===== src/rtl/eigen_deflation_sequencer.sv =====
// Control sequencer that time-multiplexes one find_eigen power-iteration
// engine across SIZE_N eigenpairs. Between runs it ping-pongs two matrix
// buffers, strobes the eigenpair store and reports done/timeout.
// All outputs are registered. Each pulse is one cycle wide.
module eigen_deflation_sequencer #(
  parameter int SIZE_N  = 8,
  parameter int TIMEOUT = 4096,
  parameter int IDX_W   = (SIZE_N > 1) ? $clog2(SIZE_N) : 1
) (
  input  logic             clk,
  input  logic             rst,
  input  logic             req,
  input  logic [31:0]      scale,
  input  logic             abort,
  output logic             ack,
  output logic             load_cov,
  output logic             eng_start,
  output logic [31:0]      eng_scale,
  input  logic             eng_valid,
  output logic             buf_sel,
  output logic             eig_we,
  output logic [IDX_W-1:0] eig_idx,
  output logic             busy,
  output logic             done,
  output logic             timeout_err
);

  localparam int CW = $clog2(TIMEOUT + 1);
  localparam logic [IDX_W-1:0] K_LAST  = IDX_W'(SIZE_N - 1);
  localparam logic [CW-1:0]    CNT_LIM = CW'(TIMEOUT - 1);

  typedef enum logic [2:0] {
    S_IDLE,
    S_LOAD,
    S_START,
    S_WAIT,
    S_STORE,
    S_SWAP,
    S_DONE,
    S_ERR
  } state_t;

  state_t          state;
  logic [CW-1:0]   wait_cnt;

  // State, wait counter and all registered (Moore) outputs. The output
  // registers are loaded on the edge that enters each state, so every
  // output reflects the state it is presented in. eig_idx doubles as the
  // eigenpair counter k.
  always_ff @(posedge clk) begin
    if (rst) begin
      state       <= S_IDLE;
      wait_cnt    <= '0;
      ack         <= 1'b0;
      load_cov    <= 1'b0;
      eng_start   <= 1'b0;
      eng_scale   <= '0;
      buf_sel     <= 1'b0;
      eig_we      <= 1'b0;
      eig_idx     <= '0;
      busy        <= 1'b0;
      done        <= 1'b0;
      timeout_err <= 1'b0;
    end else begin
      ack       <= 1'b0;
      load_cov  <= 1'b0;
      eng_start <= 1'b0;
      eig_we    <= 1'b0;
      done      <= 1'b0;
      if (state != S_IDLE && abort) begin
        state <= S_IDLE;
        busy  <= 1'b0;
      end else begin
        case (state)
          S_IDLE: begin
            if (req && !abort) begin
              state       <= S_LOAD;
              busy        <= 1'b1;
              ack         <= 1'b1;
              load_cov    <= 1'b1;
              eng_scale   <= scale;
              eig_idx     <= '0;
              buf_sel     <= 1'b0;
              timeout_err <= 1'b0;
            end
          end
          S_LOAD: begin
            state     <= S_START;
            eng_start <= 1'b1;
            wait_cnt  <= '0;
          end
          S_START: begin
            state    <= S_WAIT;
            wait_cnt <= '0;
          end
          S_WAIT: begin
            if (!(&wait_cnt)) wait_cnt <= wait_cnt + CW'(1);
            // eng_valid on the limit cycle takes priority over the timeout
            if (eng_valid) begin
              state  <= S_STORE;
              eig_we <= 1'b1;
            end else if (wait_cnt == CNT_LIM) begin
              state       <= S_ERR;
              done        <= 1'b1;
              timeout_err <= 1'b1;
            end
          end
          S_STORE: begin
            if (eig_idx == K_LAST) begin
              state <= S_DONE;
              done  <= 1'b1;
            end else begin
              state <= S_SWAP;
            end
          end
          S_SWAP: begin
            state     <= S_START;
            eng_start <= 1'b1;
            wait_cnt  <= '0;
            buf_sel   <= ~buf_sel;
            if (eig_idx != K_LAST) eig_idx <= eig_idx + IDX_W'(1);
          end
          S_DONE, S_ERR: begin
            state <= S_IDLE;
            busy  <= 1'b0;
          end
          default: begin
            state <= S_IDLE;
            busy  <= 1'b0;
          end
        endcase
      end
    end
  end

endmodule


===== config.mk =====
export PLATFORM = ihp-sg13g2
export DESIGN_NAME = eigen_deflation_sequencer
export DESIGN_NICKNAME = d
export VERILOG_FILES = /design/src/rtl/eigen_deflation_sequencer.sv
export SDC_FILE = /design/constraint.sdc
export NUM_CORES = 1
export LEC_CHECK = 0
export ABC_AREA = 1
export BUFFER_PORTS_ARGS = -buffer_cell sg13g2_buf_2
export CORE_AREA = 35 35 133 136
export DETAILED_ROUTE_END_ITERATION = 8
export DIE_AREA = 0 0 168 171
export HOLD_SLACK_MARGIN = 0.15
export PLACE_DENSITY = 0.91
export SLEW_MARGIN = 25
export SYNTH_ARGS = -nofsm -noshare
export SYNTH_HDL_FRONTEND = slang
export SYNTH_SLANG_ARGS = --single-unit

===== constraint.sdc =====
create_clock -name clk -period 2 [get_ports clk]
set_clock_uncertainty 0.2 [all_clocks]
set_input_delay 0.3 -clock clk [delete_from_list [all_inputs] [get_ports clk]]
set_output_delay 0.3 -clock clk [all_outputs]
set_load 0.005 [all_outputs]

# ---- After elaboration in Yosys (flattened, before gate mapping)
# Cells that the tools add are included.
dict set report totals {
  ramBits 0
  mem_bits_ro 0
  latch_bits 0
  out_inout_bits 43
  regBits 58
  in_bits 37
  mem_count 0
}
dict set report op_classes {
  shift 0
  n_bitwise 4
  order_cmp 0
  n_reduce_logical 23
  multipliers 0
  n_eq_ne 16
  muxes 24
  div_mod_pow 0
  n_addsub 2
}
# cell count
set ops {}
lappend ops {{13-bit case mux with 2 select lines} 1}
lappend ops {{3-bit case mux with 6 select lines} 1}
lappend ops {{3-bit == test (second input constant)} 5}
lappend ops {{3-bit 2-to-1 mux} 5}
lappend ops {{13-bit by 1-bit adder with 13-bit output (second input constant)} 1}
lappend ops {{13-bit by 12-bit == test with 1-bit output (second input constant)} 1}
lappend ops {{13-bit 2-to-1 mux} 1}
lappend ops {{13-bit AND reduction} 1}
lappend ops {{1-bit 2-to-1 mux} 10}
lappend ops {{2-bit != test (second input constant)} 5}
lappend ops {{3-bit AND reduction} 3}
lappend ops {{3-bit OR reduction} 3}
lappend ops {{1-bit case mux with 2 select lines} 4}
lappend ops {{2-bit nonzero test} 4}
lappend ops {{3-bit by 2-bit == test with 1-bit output (second input constant)} 2}
lappend ops {{3-bit != test (second input constant)} 2}
lappend ops {{3-bit case mux with 2 select lines} 1}
lappend ops {{2-bit OR reduction} 3}
lappend ops {{5-bit AND reduction} 1}
lappend ops {{1-bit inverter} 4}
lappend ops {{2-bit AND reduction} 2}
lappend ops {{4-bit AND reduction} 1}
lappend ops {{3-bit by 1-bit adder with 3-bit output (second input constant)} 1}
lappend ops {{3-bit by 1-bit == test with 1-bit output (second input constant)} 1}
lappend ops {{other kinds (5)} 6}

# ---- Longest topological paths before layout
# Gate-level depths: netlist of run 1.
dict set report depth {
  ltp_word 4
  depth_mapped 11
}

# ---- Worst setup path after synthesis of run 1
# OpenSTA, ideal clock, no wires.
dict set report synth_timing {
  kind {register -> register}
  start {register wait_cnt[1]}
  end {register wait_cnt[1]}
  arrival_ns 1.267
  period_less_slack_ns 1.586
  path_slack_ns 0.414
  path_stages_with_launch 10
  setup_time_ns 0.119
  cell_sequence {dfrbpq_1 nand3_1 nor3_2 nand4_1 nor3_2 nand4_1 buf_4 nand3_1 nand2_1 nor2_2}
}
dict set report synth_via {
  elab_chain_cells 3
  elab_cells_between_ends 6
  classes_between {add/sub: 1; eq/ne: 1; mux: 2; reduce/logical: 2}
}
# item line_no
set synth_rtl {}
lappend synth_rtl {{start: declaration} 44} ;# logic [CW-1:0] wait_cnt;
lappend synth_rtl {{start signal: assignment} 97} ;# if (!(&wait_cnt)) wait_cnt <= wait_cnt + CW'(1);
lappend synth_rtl {{13-bit by 1-bit adder with 13-bit output or 13-bit AND reduction (tied branches)} 97}
lappend synth_rtl {{13-bit 2-to-1 mux or 2-bit != test (tied branches)} --}
lappend synth_rtl {{13-bit case mux with 2 select lines or 3-bit AND reduction (tied branches)} --}
# Parallel ways exist; a longest one is shown, timed or not. The select of a mux whose other input is x is not followed.
# A chain may end at the register's enable or synchronous reset.

# ---- Worst setup path after layout of run 1
dict set report layout_timing {
  start {register wait_cnt[0]}
  end {register wait_cnt[11]}
}
# The elaborated chain is that of the path after synthesis.

==> impl_metrics.csv, run 1 <==
group,metric,value,unit
placed_design,post-place-cells,470,
global_route,gr-total-overflow,0,
routing,dr.pass1.iters,5,
cells_and_area,antenna_cells,0,
routing,wirelength,18.27,mm
placed_design,placed_area,6140,um2
synth,yosysTopAreaCellShare,57.11,%
floorplanning,die_x,168,um
cells_and_area,drive_gt1_share,20.75,%
cells_and_area,post-route-cell-area,8016,um2
synth,synthXorXnorAreaFrac,0,%
cts,clockBufferDepth,2,
synth,synth.top_cells.by_count,"inv_1 (59), dfrbpq_1 (58), nand2_1 (57), o21ai_1 (37), nor2_1 (27)",
timing,slew_viol_final,0,
critical_path,cp.arrival,1990,ps
job,cap_viol_max_count,0,
global_route,grt.total_usage,7.960,%
cts,cts_buffers,17,
timing,drv_fanout,1,
critical_path,slowest_stage,"dfrbpq_1",
cts,clk_latency,330,ps
timing,fmax,500.3,MHz
synth,muxShareOfSynthArea,0,%
timing,fin_crit,1999,ps
critical_path,required,1990,ps
routing,vias,3533,
status,status,"complete, but fails checks",
critical_path,path_cells,"nand3_1 > nor3_2 > nand4_1 > nor3_2 > nand4_1 > buf_2 > buf_1 > nor2_1 > nor3_1 > nor2_1",
timing,setup-violations-final,0,
floorplanning,start_util,53.76,%
cells_and_area,area_growth_syn_to_layout,61.12,%
synth,synth_cell_types,24,
floorplanning,row_count,25,
synth,synth.avg_cell_area,15.17,um2
routing,drcViolationCount,0,
global_route,grt_max_degree,17,
synth,syn_area,4975,um2
floorplanning,die-height,171,um
cells_and_area,instances_no_fill,583,
cts,clock_sinks,58,
cts,clkTransAtPathRegs,30,ps
placed_design,routabilityCongestion,0.5547,
placed_design,dp_hpwl,9.219,mm
pwr,p_leak,163.7,nW
pwr,ir_drop,11.11,mV
timing,fin_crit_sh,99.94,%
synth,synth_compound_area_share,10.69,%
critical_path,cp_max_fo,6,
synth,yosys.area.top_type,"dfrbpq_1",
synth,ys_warn_count,1,
floorplanning,taps,0,
pwr,p_total,3.145,mW
critical_path,path_class,"reg2reg",
floorplanning,core_area,9253,um2
global_route,first_global_vias,3167,
global_route,antenna_found_initial,0,
min_path,min_path_type,"reg2reg",
critical_path,cpPeakStageDelay,220,ps
synth,synth_comb_area_leader,"simple AND/OR/NAND/NOR gates",
timing,worst_pin_slew,352.6,ps
placed_design,port-buffer-count,79,
critical_path,worstSetupStartpointType,"flop",
timing,finalHoldViolations,0,
global_route,grt_pass1_wl,24.85,mm
cts,ctsRootBufferMaster,"buf_4",
critical_path,end_kind,"flop",
floorplanning,die-area,28730,um2
cells_and_area,layout.nets,616,
routing,wl_per_cell,31.33,um
synth,ys_seq_area_share,57.11,%
synth,yosysMostFrequentCell,"inv_1",
timing,relSlewSlack,85.94,%
synth,synthCells,328,
synth,synth_ff_type,"dfrbpq_1",
synth,yosys-top-cells-area,"dfrbpq_1 (57%), nand2_1 (8.3%), o21ai_1 (6.7%)",
status,violations,"max-fanout violations",
routing,drtIter0Drc,378,
routing,viasPerCell,6.060,
synth,yosys.area_share.simple,23.60,%
floorplanning,io_pins,80,
routing,final_antenna_net_count,0,
synth,synth_seq_cells,58,
cts,cts-htree-levels,4,
cts,cts_tree,"done",
pwr,power.density,392.3,nW/um2
## worst paths after layout
check / startpoint / end / slack (ps) / cells after the start
max: wait_cnt[0] / wait_cnt[11] / 1 / 10
min: wait_cnt[0] / wait_cnt[0] / 150 / 2
max reg2reg: wait_cnt[0] / wait_cnt[11] / 1 / 10
min reg2reg: wait_cnt[0] / wait_cnt[0] / 150 / 2
## stage by stage
| stage | utilization, % | hold WS [ps] | TNS (ps) | setup WS (ps) |
|---|---|---|---|---|
| after floorplan | - | 70.61 | 0 | 414.4 |
| after global placement | 66.35 | 82.38 | 0 | 328.1 |
| after detailed placement | 66.35 | 88.92 | 0 | 227.5 |
| after CTS | 85.94 | 150.0 | 0 | 31.99 |
| after global routing | 86.63 | 161.5 | -692.5 | -98.95 |
| final | 86.63 | 149.6 | 0 | 1.244 |
## sequential cells by signal (all words and copies together) (netlist names)
signal       cells
busy             1
state            3
timeout_err      1
wait_cnt        13
eng_scale       32
load_cov         1
done             1
buf_sel          1
eng_start        1
eig_we           1
eig_idx          3
## repair_timing
| item | 4_1_cts | 5_1_grt |
|---|---|---|
| endpoints found under the setup margin | 0 | 44 |
| gates resized for setup | 0 | 7 |
| endpoints found under the hold margin | 52 | 0 |
| hold buffers | 85 | 0 |
| setup buffers | 0 | 5 |
## final cells by class
cell class	instances	area (um2)
sequential	58	2841
timing repair buffer	185	2264
multi-input combinational	198	1724
fill	261	1237
tie	58	420.9
clock buffer	17	391.9
inverter	61	341.1
clock inverter	6	32.66
## layout by cell type (no fill, tap or decap), drive strengths merged
| cell | Yosys | layout |
|---|---|---|
| nor4 | 1 | 1 |
| nand3 | 19 | 19 |
| tiehi | 1 | 58 |
| nand2b | 2 | 2 |
| inv | 61 | 67 |
| nand3b | 1 | 1 |
| buf | 10 | 117 |
| nand4 | 2 | 2 |
| a21o | 1 | 1 |
| nor3 | 15 | 15 |
| nor2 | 39 | 39 |
| a221oi | 2 | 2 |
| dlygate4sd3 | 0 | 85 |
| nand2 | 58 | 58 |
| o21ai | 37 | 37 |
| dfrbpq | 58 | 58 |
| a21oi | 17 | 17 |
| nor2b | 4 | 4 |
## kinds of logic (layout without fill, tap and decap cells)
family | Yosys count | after routing
other | 1 | 58
buffers and inverters | 71 | 269
and+or+nand+nor | 141 | 141
AOI/OAI and AO/OA | 57 | 57
DFF | 58 | 58
## where the power goes
part,internal (mW),switching (mW)
clock network,0.610,0.369
logic,0.220,0.229
registers,1.68,0.0385
## routing by layer
layer   vias up  GRT usage, %  wire, um
Metal3      301         9.575      6337
Metal4        6        0.7419      2239
Metal5        -             0        21
Metal2     1699         23.21      9668
Metal1     1527             -         -
## worst max-delay path, delay by kind of cell, from the launching register on
kind                   cells  cell delay [ps]
and+or+nand+nor            8             1190
buffers and inverters      2              250
DFF                        1              220
Power figures use the tool's default switching activity.
==> run 2, diff against run 1 <==
==> constraint.sdc (replaced) <==
create_clock -name clk -period 2 [get_ports clk]
set_clock_uncertainty 0.2 [all_clocks]
set_input_delay 0.4 -clock clk [delete_from_list [all_inputs] [get_ports clk]]
set_output_delay 0.4 -clock clk [all_outputs]
set_load 0.005 [all_outputs]
==> impl_metrics.csv, run 2 (synthesis gave the netlist of run 1 again) <==
group,metric,value,unit
timing,fin_crit,2016,ps
cts,clk_latency,330,ps
critical_path,path_cells,"inv_1 > nor2_1 > inv_1 > nor2_2 > inv_1 > nor2_1 > nand4_1 > buf_2 > buf_1 > nand3_1 > nand2_1 > nor2_1",
cells_and_area,reg_top3,"eng_scale x32, wait_cnt x13",
floorplanning,row_count,25,
routing,vias,3386,
timing,fin_crit_sh,100.8,%
global_route,grt_pass1_wl,24.69,mm
cells_and_area,layout.nets,611,
routing,route.metal4.wl,2.479,mm
timing,worst_pin_slew,391.8,ps
critical_path,cpPeakStageDelay,230,ps
global_route,first_global_vias,3139,
cts,clock_sinks,58,
timing,finalHoldViolations,0,
routing,metal3WireLength,5.941,mm
routing,wirelength,17.93,mm
floorplanning,io_pins,80,
floorplanning,die_x,168,um
timing,slew_viol_final,0,
cts,cts_buffers,17,
critical_path,path_class,"reg2reg",
placed_design,port-buffer-count,79,
cells_and_area,antenna_cells,0,
pwr,p_total,3.152,mW
cells_and_area,drive_gt1_share,22.15,%
routing,routedLengthmetal2,9.504,mm
cells_and_area,post-route-util,86.20,%
routing,wl_per_cell,31.02,um
cells_and_area,largest_reg_flops,32,
routing,drcViolationCount,0,
critical_path,cp_max_fo,7,
timing,relSlewSlack,84.37,%
routing,final_antenna_net_count,0,
timing,hold_slack,149.1,ps
floorplanning,start_util,53.76,%
routing,drtIter0Drc,276,
cts,ctsRootBufferMaster,"buf_4",
cts,cts-htree-levels,4,
cts,clkTransAtPathRegs,30,ps
pwr,power.density,395.1,nW/um2
timing,fmax,496.1,MHz
cells_and_area,top_register,"eng_scale",
cts,clockBufferDepth,2,
timing,fin_ws,-15.55,ps
pwr,p_leak,167.9,nW
pwr,ir_drop,9.194,mV
job,cap_viol_max_count,0,
critical_path,cp_top_family,"simple AND/OR/NAND/NOR gates",
global_route,gr-total-overflow,0,
critical_path,worstSetupStartpointType,"flop",
critical_path,end_kind,"flop",
timing,drv_fanout,1,
min_path,min_path_type,"reg2reg",
critical_path,cp.arrival,2010,ps
timing,setup-violations-final,1,
placed_design,preCtsSetupSlack,213.3,ps
critical_path,required,2000,ps
placed_design,routabilityCongestion,0.5553,
cells_and_area,most-common-layout-cells,"buf_2 (85), dlygate4sd3_1 (81), inv_1 (64), dfrbpq_1 (58), tiehi (58)",
routing,dr.pass1.iters,4,
cells_and_area,final_common_cell,"buf_2",
global_route,antenna_found_initial,0,
critical_path,critPathBufInv,5,
cts,cts_tree,"done",
routing,viasPerCell,5.858,
global_route,grt.total_usage,8.004,%
global_route,grt_max_degree,17,
cells_and_area,area_growth_syn_to_layout,60.32,%
floorplanning,core_area,9253,um2
floorplanning,taps,0,
status,violations,"max-fanout violations, negative setup slack",
critical_path,slowest_stage,"dfrbpq_1",
floorplanning,die-area,28730,um2
placed_design,dp_hpwl,9.072,mm
floorplanning,die-height,171,um
status,status,"complete, but fails checks",
-- run 2: cell types whose count changed in the layout (fill, tap and decap cells not counted), sizes merged --
cell / change
buf: -1
dlygate4sd3: -4
-- run 2: worst min-delay path, delay by kind of cell (launching register included) --
kind	cells	cell delay [ps]
flops	1	200
simple gates	1	50
compound gates	1	60
-- run 2: cell type report --
type	count	area (um2)
sequential	58	2841
timing repair buffer	180	2212
multi-input combinational	198	1736
fill	254	1277
tie	58	420.9
clock buffer	17	391.9
inverter	61	341.1
clock inverter	6	32.66
-- run 2: path summary, 6_finish.rpt --
check / depth (start not counted) / slack (ps) / end / startpoint
hold reg to reg: 2 / 150 / wait_cnt[7] / wait_cnt[7]
setup / recovery: 12 / -20 / wait_cnt[0] / state[1]
setup reg to reg: 12 / -20 / wait_cnt[0] / state[1]
hold / removal: 2 / 150 / wait_cnt[7] / wait_cnt[7]
-- run 2: metrics by stage --
| step | area [um2] | instances | setup TNS [ps] |
|---|---|---|---|
| after floorplan | 5389 | 385 | 0 |
| after global placement | 6149 | 471 | 0 |
| after detailed placement | 6149 | 471 | 0 |
| after CTS | 7913 | 576 | 0 |
| after global routing | 7976 | 578 | -235.8 |
| final | 7976 | 578 | -15.55 |
-- run 2: routing by layer --
layer,GRT usage (%),vias to the layer above,part of all wire (%)
Metal3,9.407,289,33
Metal1,-,1517,-
Metal5,0,-,0.028
Metal4,1.762,4,14
Metal2,22.61,1576,53
-- run 2: where the power goes --
part / internal [mW] / switching (mW)
sequential: 1.68 / 0.0372
clock: 0.611 / 0.378
combinational: 0.217 / 0.230
-- run 2: repair_timing --
action	in CTS	in global routing
endpoints found under the setup margin	0	37
hold endpoints to repair	50	0
setup buffers	0	3
hold buffers	82	0
gates resized for setup	0	12
==> run 3, diff against run 2 <==
--- a/config.mk
+++ b/config.mk
@@ -7,11 +7,11 @@
 export LEC_CHECK = 0
 export ABC_AREA = 1
 export BUFFER_PORTS_ARGS = -buffer_cell sg13g2_buf_2
-export CORE_AREA = 35 35 133 136
+export CORE_AREA = 35 35 132 135
 export DETAILED_ROUTE_END_ITERATION = 8
-export DIE_AREA = 0 0 168 171
+export DIE_AREA = 0 0 167 170
 export HOLD_SLACK_MARGIN = 0.15
-export PLACE_DENSITY = 0.91
+export PLACE_DENSITY = 0.82
 export SLEW_MARGIN = 25
 export SYNTH_ARGS = -nofsm -noshare
 export SYNTH_HDL_FRONTEND = slang
==> constraint.sdc (replaced) <==
create_clock -name clk -period 2.4 [get_ports clk]
set_clock_uncertainty 0.2 [all_clocks]
set_input_delay 0.48 -clock clk [delete_from_list [all_inputs] [get_ports clk]]
set_output_delay 0.48 -clock clk [all_outputs]
set_load 0.005 [all_outputs]
==> impl_metrics.csv, run 3 (synthesis gave the netlist of run 1 again) <==
group,metric,value,unit
timing,relSlewSlack,84.15,%
placed_design,preCtsSetupSlack,492.6,ps
routing,route.metal4.wl,2.382,mm
floorplanning,row_count,25,
timing,tns,0,ps
status,status,"complete, but fails checks",
timing,slew_viol_final,0,
status,violations,"max-fanout violations",
timing,setup-violations-final,0,
pwr,ir_drop,3.455,mV
global_route,grt_pass1_wl,26.46,mm
global_route,antenna_found_initial,0,
timing,fin_crit_sh,94.89,%
cts,cts_setup_buffers,0,
pwr,p_leak,162.1,nW
placed_design,routabilityCongestion,0.5502,
global_route,grt_max_degree,17,
timing,hold_slack,150.9,ps
cells_and_area,fillers,257,
routing,drtIter0Drc,350,
placed_design,placed_area,6142,um2
routing,dr.pass1.iters,4,
cells_and_area,post-route-cell-area,7922,um2
cts,ctsRootBufferMaster,"buf_4",
routing,wl_per_cell,31.67,um
pwr,power.density,332.4,nW/um2
critical_path,end_kind,"flop",
critical_path,reg2reg_from,"state[2]",
min_path,min_to,"eng_scale[8]",
cts,clkTransAtPathRegs,40,ps
timing,fin_crit,2277,ps
cells_and_area,largest_reg_flops,32,
cells_and_area,antenna_cells,0,
timing,worst_pin_slew,397.5,ps
floorplanning,die-area,28390,um2
placed_design,port-buffer-count,79,
routing,viasPerCell,6.038,
global_route,first_global_vias,3371,
critical_path,cp_max_fo,8,
cells_and_area,final_common_cell,"dlygate4sd3_1",
cells_and_area,layout.nets,609,
cts,cts_tree,"done",
routing,routedLengthmetal2,9.711,mm
floorplanning,io_pins,80,
cells_and_area,drive_gt1_share,19.79,%
critical_path,path_cells,"nor2_1 > nand2_1 > nor3_1 > inv_1 > nor2_1 > buf_2 > buf_1 > nand2_1 > o21ai_1 > dlygate4sd3_1",
timing,rsz0062_at_grt,"no",
floorplanning,core_area,9163,um2
routing,wirelength,18.24,mm
critical_path,required,2410,ps
timing,finalHoldViolations,0,
floorplanning,start_util,54.30,%
critical_path,rr_endpoint,"eng_scale[13]",
global_route,gr-total-overflow,0,
critical_path,r2r_cells,10,
job,cap_viol_max_count,0,
critical_path,slowest_stage,"dlygate4sd3_1",
cts,cts_buffers,17,
global_route,grt.total_usage,8.578,%
cts,cts-htree-levels,4,
cells_and_area,reg_top3,"eng_scale x32, wait_cnt x13",
routing,final_antenna_net_count,0,
timing,drv_fanout,1,
floorplanning,taps,0,
cts,clockBufferDepth,2,
critical_path,cpPeakStageDelay,410,ps
min_path,hold_depth,2,
cells_and_area,most-common-layout-cells,"dlygate4sd3_1 (83), buf_2 (80), inv_1 (65), dfrbpq_1 (58), tiehi (58)",
cts,clk_latency,330,ps
critical_path,worstSetupStartpointType,"flop",
timing,fin_ws,122.5,ps
pwr,p_total,2.633,mW
min_path,min_path_type,"reg2reg",
floorplanning,die_x,167,um
min_path,min_from,"eng_scale[8]",
cts,clock_sinks,58,
placed_design,dp_hpwl,9.134,mm
routing,drcViolationCount,0,
routing,vias,3478,
cells_and_area,area_growth_syn_to_layout,59.23,%
floorplanning,die-height,170,um
routing,metal3WireLength,6.137,mm
cells_and_area,top_register,"eng_scale",
critical_path,cp.arrival,2290,ps
critical_path,r2r_slack,120,ps
timing,fmax,439.1,MHz
critical_path,path_class,"reg2reg",
-- run 3: cell types whose count changed in the layout (fill, tap and decap cells not counted), sizes merged --
cell,before,now
buf,116,112
dlygate4sd3,81,83
-- run 3: layout make-up --
cell class / instances / area, um2 / share of cell area, %
multi-input combinational: 198 / 1706 / 21.53
clock buffer: 17 / 391.9 / 4.947
timing repair buffer: 178 / 2190 / 27.65
inverter: 61 / 339.3 / 4.283
sequential: 58 / 2841 / 35.87
clock inverter: 6 / 32.66 / 0.4123
tie: 58 / 420.9 / 5.314
-- run 3: metrics by stage --
step                util, %  instances
finish                86.46        576
global route          86.46        576
CTS                   86.46        576
detailed placement    67.03        470
global placement      67.03        470
floorplan                 -        385
-- run 3: repair_timing --
action	CTS	global route
gates resized for setup	0	0
hold buffers	83	0
endpoints found under the setup margin	0	0
endpoints found under the hold margin	48	0
-- run 3: power breakdown --
| part | switching (mW) | internal, mW |
|---|---|---|
| combinational | 0.192 | 0.186 |
| sequential | 0.0296 | 1.40 |
| clock | 0.318 | 0.509 |
-- run 3: how the worst max path moves through the flow --
| stage | startpoint | to | slack, ps |
|---|---|---|---|
| final | state[2] | eng_scale[13] | 120 |
| after global routing | state[2] | eng_scale[16] | 50 |
| after CTS | state[0] | eng_scale[16] | 330 |
| after detailed placement | req | eng_scale[16] | 490 |
| after global placement | req | eng_scale[8] | 620 |
| after floorplan | wait_cnt[1] | wait_cnt[1] | 810 |
-- run 3: metal layers --
metal | vias up | global-route usage, % | share of wire (%)
Metal5 | - | 0 | 0.066
Metal3 | 288 | 9.941 | 34
Metal1 | 1516 | - | -
Metal2 | 1670 | 24.30 | 53
Metal4 | 4 | 2.000 | 13
-- run 3: worst max-delay path, delay by kind of cell, from the launching register on --
kind | cells | cell delay, ps
DFF | 1 | 220
and+or+nand+nor | 5 | 790
AOI/OAI and AO/OA | 1 | 50
buffers and inverters | 4 | 910
